### src/rtl/simple_ser_tx.sv
// simple_ser_tx: byte-in, async-frame-out serial transmitter (start, LSB-first data, optional even parity, stop)
//
// Parameters:
//   DW   data width in bits (1..16)
//   DIV  clock cycles per serial bit (1..65535)
// Ports:
//   clk     in   clock, rising edge
//   resetn  in   asynchronous active-low reset
//   d_in    in   [DW] parallel data, captured on the acceptance edge (d_vld && d_rdy)
//   d_vld   in   d_in valid
//   d_rdy   out  ready to accept, high only while idle
//   s_out   out  serial line, idles high
//   busy    out  frame in progress
// Build option:
//   SIMPLE_SER_TX_PARITY_EN  adds an even-parity bit between the data bits and the stop bit
module simple_ser_tx #(
    parameter int DW  = 8,
    parameter int DIV = 4
) (
    input  logic          clk,
    input  logic          resetn,
    input  logic [DW-1:0] d_in,
    input  logic          d_vld,
    output logic          d_rdy,
    output logic          s_out,
    output logic          busy
);
    localparam int TW = (DIV > 1) ? $clog2(DIV) : 1;
    localparam int CW = (DW > 1) ? $clog2(DW) : 1;
    localparam logic [TW-1:0] TMAX = TW'(DIV - 1);
    localparam logic [CW-1:0] CMAX = CW'(DW - 1);

    typedef enum logic [2:0] {
        IDLE  = 3'd0,
        START = 3'd1,
        DATA  = 3'd2,
        STOP  = 3'd3
`ifdef SIMPLE_SER_TX_PARITY_EN
        , PAR = 3'd4
`endif
    } state_t;

    state_t        state_q, state_d;
    logic [TW-1:0] timer_q, timer_d;
    logic [CW-1:0] bcnt_q, bcnt_d;
    logic [DW-1:0] shreg_q, shreg_d;
    logic          wrap;
`ifdef SIMPLE_SER_TX_PARITY_EN
    logic          par_q, par_d;
`endif

    // With DIV=1 TMAX is 0 and the timer never leaves 0, so every cycle ends a bit.
    assign wrap = (timer_q == TMAX);

    always_comb begin
        state_d = state_q;
        timer_d = wrap ? '0 : timer_q + TW'(1);
        bcnt_d  = bcnt_q;
        shreg_d = shreg_q;
`ifdef SIMPLE_SER_TX_PARITY_EN
        par_d   = par_q;
`endif
        case (state_q)
            IDLE: begin
                timer_d = '0;
                if (d_vld) begin
                    state_d = START;
                    shreg_d = d_in;
                    bcnt_d  = '0;
`ifdef SIMPLE_SER_TX_PARITY_EN
                    par_d   = ^d_in;
`endif
                end
            end
            START: state_d = wrap ? DATA : START;
            DATA: begin
                if (wrap) begin
                    shreg_d = shreg_q >> 1;
                    bcnt_d  = (bcnt_q == CMAX) ? '0 : bcnt_q + CW'(1);
`ifdef SIMPLE_SER_TX_PARITY_EN
                    state_d = (bcnt_q == CMAX) ? PAR : DATA;
`else
                    state_d = (bcnt_q == CMAX) ? STOP : DATA;
`endif
                end
            end
`ifdef SIMPLE_SER_TX_PARITY_EN
            PAR:  state_d = wrap ? STOP : PAR;
`endif
            STOP: state_d = wrap ? IDLE : STOP;
            default: state_d = IDLE;
        endcase
    end

    always_ff @(posedge clk or negedge resetn) begin
        if (!resetn) begin
            state_q <= IDLE;
            timer_q <= '0;
            bcnt_q  <= '0;
            shreg_q <= '0;
`ifdef SIMPLE_SER_TX_PARITY_EN
            par_q   <= 1'b0;
`endif
        end else begin
            state_q <= state_d;
            timer_q <= timer_d;
            bcnt_q  <= bcnt_d;
            shreg_q <= shreg_d;
`ifdef SIMPLE_SER_TX_PARITY_EN
            par_q   <= par_d;
`endif
        end
    end

    // Outputs decode registered state only, so reset forces the line high at once.
    assign d_rdy = (state_q == IDLE);
    assign busy  = (state_q != IDLE);
`ifdef SIMPLE_SER_TX_PARITY_EN
    assign s_out = (state_q == START) ? 1'b0 :
                   (state_q == DATA)  ? shreg_q[0] :
                   (state_q == PAR)   ? par_q : 1'b1;
`else
    assign s_out = (state_q == START) ? 1'b0 :
                   (state_q == DATA)  ? shreg_q[0] : 1'b1;
`endif
endmodule
### config.mk
export PLATFORM = asap7
export DESIGN_NAME = simple_ser_tx
export DESIGN_NICKNAME = d
export VERILOG_FILES = /design/src/rtl/simple_ser_tx.sv
export SDC_FILE = /design/constraint.sdc
export NUM_CORES = 1
export LEC_CHECK = 0
export ABC_AREA = 1
export BUFFER_PORTS_ARGS = -buffer_cell BUFx4_ASAP7_75t_R
export CORE_UTILIZATION = 40
export CORNER = WC
export DETAILED_ROUTE_END_ITERATION = 16
export GPL_TIMING_DRIVEN = 0
export PLACE_DENSITY = 0.64
export RECOVER_POWER = 50
export SLEW_MARGIN = 30
export SYNTH_ARGS = -nofsm -noshare
export SYNTH_HDL_FRONTEND = slang
export SYNTH_SLANG_ARGS = --single-unit
### constraint.sdc
# times in ps, capacitances in fF
create_clock -name clk -period 395 [get_ports clk]
set_input_delay 39.5 -clock clk [delete_from_list [all_inputs] [get_ports clk]]
set_output_delay 39.5 -clock clk [all_outputs]
set_load 0.5 [all_outputs]
==> summary.md <==
| Metric | Value |
|---|---|
| Yosys reg bits | 15 |
| Fmax | 2720 MHz |
| Synth-to-layout area growth | 29.5% |
| Core Region | 33.7 µm² |
| All-layer global routing usage | 4.74% |
| Overall die area | 64.2 µm² |
| Setup repair after global routing missed its margin | false |
| Final antenna-violating net count | 0 |
| Data required time at the worst endpoint | 356 ps |
| Critical path arrival | 329 ps |
| Hold Crit Class | in -> async |
| Count of synthesis-stage warnings from yosys | 1 |
| Htree depth | 1 |
| Lkg Pwr | 171 nW |
| Placed cell count | 170 |
| Detailed Route Iter0 Violations | 17 |
| Synthesized area | 14.4 µm² |
| Clock sink count | 15 |
| Worst Max-Slew Pin Slew | 93.4 ps |
| Maximum number of buffers from clock root to sink | 2 |
| Final worst-path cycle share | 93.2% |
| Number of vias per cell | 5.06 |
| Cell chosen for the clock root | BUFx2_ASAP7_75t_R |
| GRT Residual Overflow | 0 |
| FF/Latch Area | 5.69 µm² |
| Kind of launch point of the worst setup path | register |
| Mapped Cells | 101 |
| Post-detail-place hpwl | 169 µm |
| TritonCTS Buffers | 3 |
| Share of synthesized area occupied by flip-flops and latches | 39.4% |
| Final setup viols | 0 |
| Total wire length | 229 µm |
| Hold Worst Slack | 11.7 ps |
| Ratio of cells with drive above 1 in the final layout | 31.7% |
| Port bufs | 13 |
| Worst Setup Path Type | reg -> out |
| Avg Cell Area, Syn | 0.143 µm² |
| Number of hold violations in the final report | 0 |
| Initial core utilization | 42.9% |
| Layout filler cell count | 184 |
| M3 layer wire length in the routed design | 118 µm |
| Max-cap check violation count | 0 |
| Post-cts resize count | 0 |
| Worst Clk Skew | 4.79 ps |
| DR pass1 iterations | 3 |
| R2R Setup Slk | 28 ps |
| Maximum number of pins on one net before global-route repair | 14 |
| Per-cell routed wire length | 1.27 µm |
| Vias after detailed routing | 916 |
| Number of I/O pins | 14 |
| GPL Wtd Cong | 0.468 |
| Power per Cell Area | 13100 nW/µm² |
| Clk Latency, worst-skew pair | 63 ps |
| CTS tree | built |
| Count of standard-cell rows | 21 |
| Non-filler cells in the finished layout | 181 |
| Final Slew Violations | 0 |
| Critical Path End Type | output pin |
| Count of antenna diodes in the layout | 0 |
| Vias in the first global route | 928 |
| Beginning of the critical path | state_q[0] |
| Die outline width | 8.01 µm |
| Reg-to-reg startpoint | timer_q[0] |
| Run status | complete, no violations |
| Final critical path time including I/O delays and setup | 368 ps |
| Number of different library cells in the post-synthesis netlist | 21 |
| Peak supply drop | 3890 µV |
| Top fanout value on the critical path | 6 |
| DIE HEIGHT | 8.01 µm |
| M4 layer wire length in the routed design | 13 µm |
| Clock transition at the registers of the reported paths | 41 ps |
| Multi-input combinational cell area | 7.55 µm² |
| Worst relative slew slack | 70.8% |
| Final net count | 151 |
| Global-route wire length before repair | 397 µm |
| Remaining routing DRC violations | 0 |
| Wl on M2 | 89 µm |
[metrics by stage]
stage               util [%]  setup slack [ps]  power, W  cell area (µm²)  TNS (ps)
finish                  55.5              26.8  0.000245             18.7         0
global route            55.5              12.7  0.000256             18.7         0
CTS                     54.7              1.29  0.000241             18.4         0
detailed placement      52.3             -1.89  0.000214             17.6     -3.13
global placement        52.3            -0.687  0.000213             17.6    -0.869
floorplan                  -              23.5  0.000191             15.1         0
[where the power goes]
group / internal [W] / switching, W / leakage [nW]
clock network: 0.00000800 / 0.0000110 / 3.77
logic: 0.0000703 / 0.0000864 / 133
registers: 0.0000558 / 0.0000138 / 33.5
total: 0.000134 / 0.000111 / 171
[cell families (layout without fill, tap and decap cells)]
| group | Yosys count | count (layout) | share of synthesized area [%] |
|---|---|---|---|
| AOI/OAI and AO/OA | 22 | 22 | 18.1 |
| buffers and inverters | 18 | 42 | 8.07 |
| other | 1 | 15 | 0.303 |
| and+or+nand+nor | 43 | 43 | 32.0 |
| DFF | 15 | 15 | 39.4 |
| xor gates and xnor gates | 2 | 2 | 2.22 |
[final cells by class]
| type | count | area share, % |
|---|---|---|
| clock buffer | 4 | 1.56 |
| sequential | 15 | 30.4 |
| tap | 42 | 6.55 |
| inverter | 14 | 3.51 |
| timing repair buffer | 20 | 11.4 |
| buffer | 4 | 2.73 |
| multi-input combinational | 67 | 40.4 |
| tie | 15 | 3.51 |
[registers in the layout, summed over array words and instances (netlist names)]
signal / cells
state_q: 2
bcnt_q: 3
shreg_q: 8
timer_q: 2
[synth_stat cells]
cell	number	area share, %
OAI21x1_ASAP7_75t_R	18	15
NAND2x1_ASAP7_75t_R	20	12
INVx1_ASAP7_75t_R	13	3.9
OAI22x1_ASAP7_75t_R	1	1.0
XOR2x2_ASAP7_75t_R	1	1.1
NAND2x2_ASAP7_75t_R	11	11
AO21x1_ASAP7_75t_R	1	0.61
OR3x1_ASAP7_75t_R	1	0.61
AOI211x1_ASAP7_75t_R	1	1.2
BUFx2_ASAP7_75t_R	1	0.50
NOR3x1_ASAP7_75t_R	3	3.3
INVx4_ASAP7_75t_R	1	0.61
OA21x2_ASAP7_75t_R	1	0.71
TIEHIx1_ASAP7_75t_R	1	0.30
NOR2x1_ASAP7_75t_R	5	3.0
AND3x1_ASAP7_75t_R	2	1.2
BUFx3_ASAP7_75t_R	2	1.2
BUFx12f_ASAP7_75t_R	1	1.8
XNOR2x2_ASAP7_75t_R	1	1.1
DFFASRHQNx1_ASAP7_75t_R	15	39
AND2x2_ASAP7_75t_R	1	0.61
[per-layer routing]
layer	vias to the layer above	part of all wire, %	global-route usage (%)
M4	11	5.7	1.57
M2	501	39	9.79
M3	30	52	10.1
M1	374	-	-
M5	0	3.5	1.58
M6	0	0	0
M7	-	0	0
[worst max-delay path, stage by stage (launching register included)]
cell                     delay (ps)
DFFASRHQNx1_ASAP7_75t_R         100
BUFx6f_ASAP7_75t_R               40
NAND2x2_ASAP7_75t_R              28
INVx1_ASAP7_75t_R                24
AO21x1_ASAP7_75t_R               35
BUFx4_ASAP7_75t_R                38
[cells in the final DEF, fill, tap and decap left out, types with 4 or more instances in the layout]
master	netlist	final
BUFx6f_ASAP7_75t_R	0	4
DFFASRHQNx1_ASAP7_75t_R	15	15
BUFx2_ASAP7_75t_R	1	8
OAI21x1_ASAP7_75t_R	18	18
NOR2x1_ASAP7_75t_R	5	5
NAND2x1_ASAP7_75t_R	20	20
TIEHIx1_ASAP7_75t_R	1	15
NAND2x2_ASAP7_75t_R	11	11
BUFx4_ASAP7_75t_R	0	13
INVx1_ASAP7_75t_R	13	13
[timing repair]
item | in CTS | in global routing
endpoints found under the hold margin | 15 | 0
pin swaps | 1 | 0
hold buffers | 3 | 0
setup endpoints to repair | 8 | 4
setup buffers | 2 | 2
[path summary, 6_finish.rpt]
check	end	depth (start not counted)
worst max-delay path	s_out	5
worst min-delay path	shreg_q[7]	3
worst max register to register	bcnt_q[1]	6
worst min register to register	shreg_q[7]	1
max in group asynchronous	state_q[0]	4
min in group clk	shreg_q[7]	3
No activity file was read; power rests on OpenSTA's default activity.
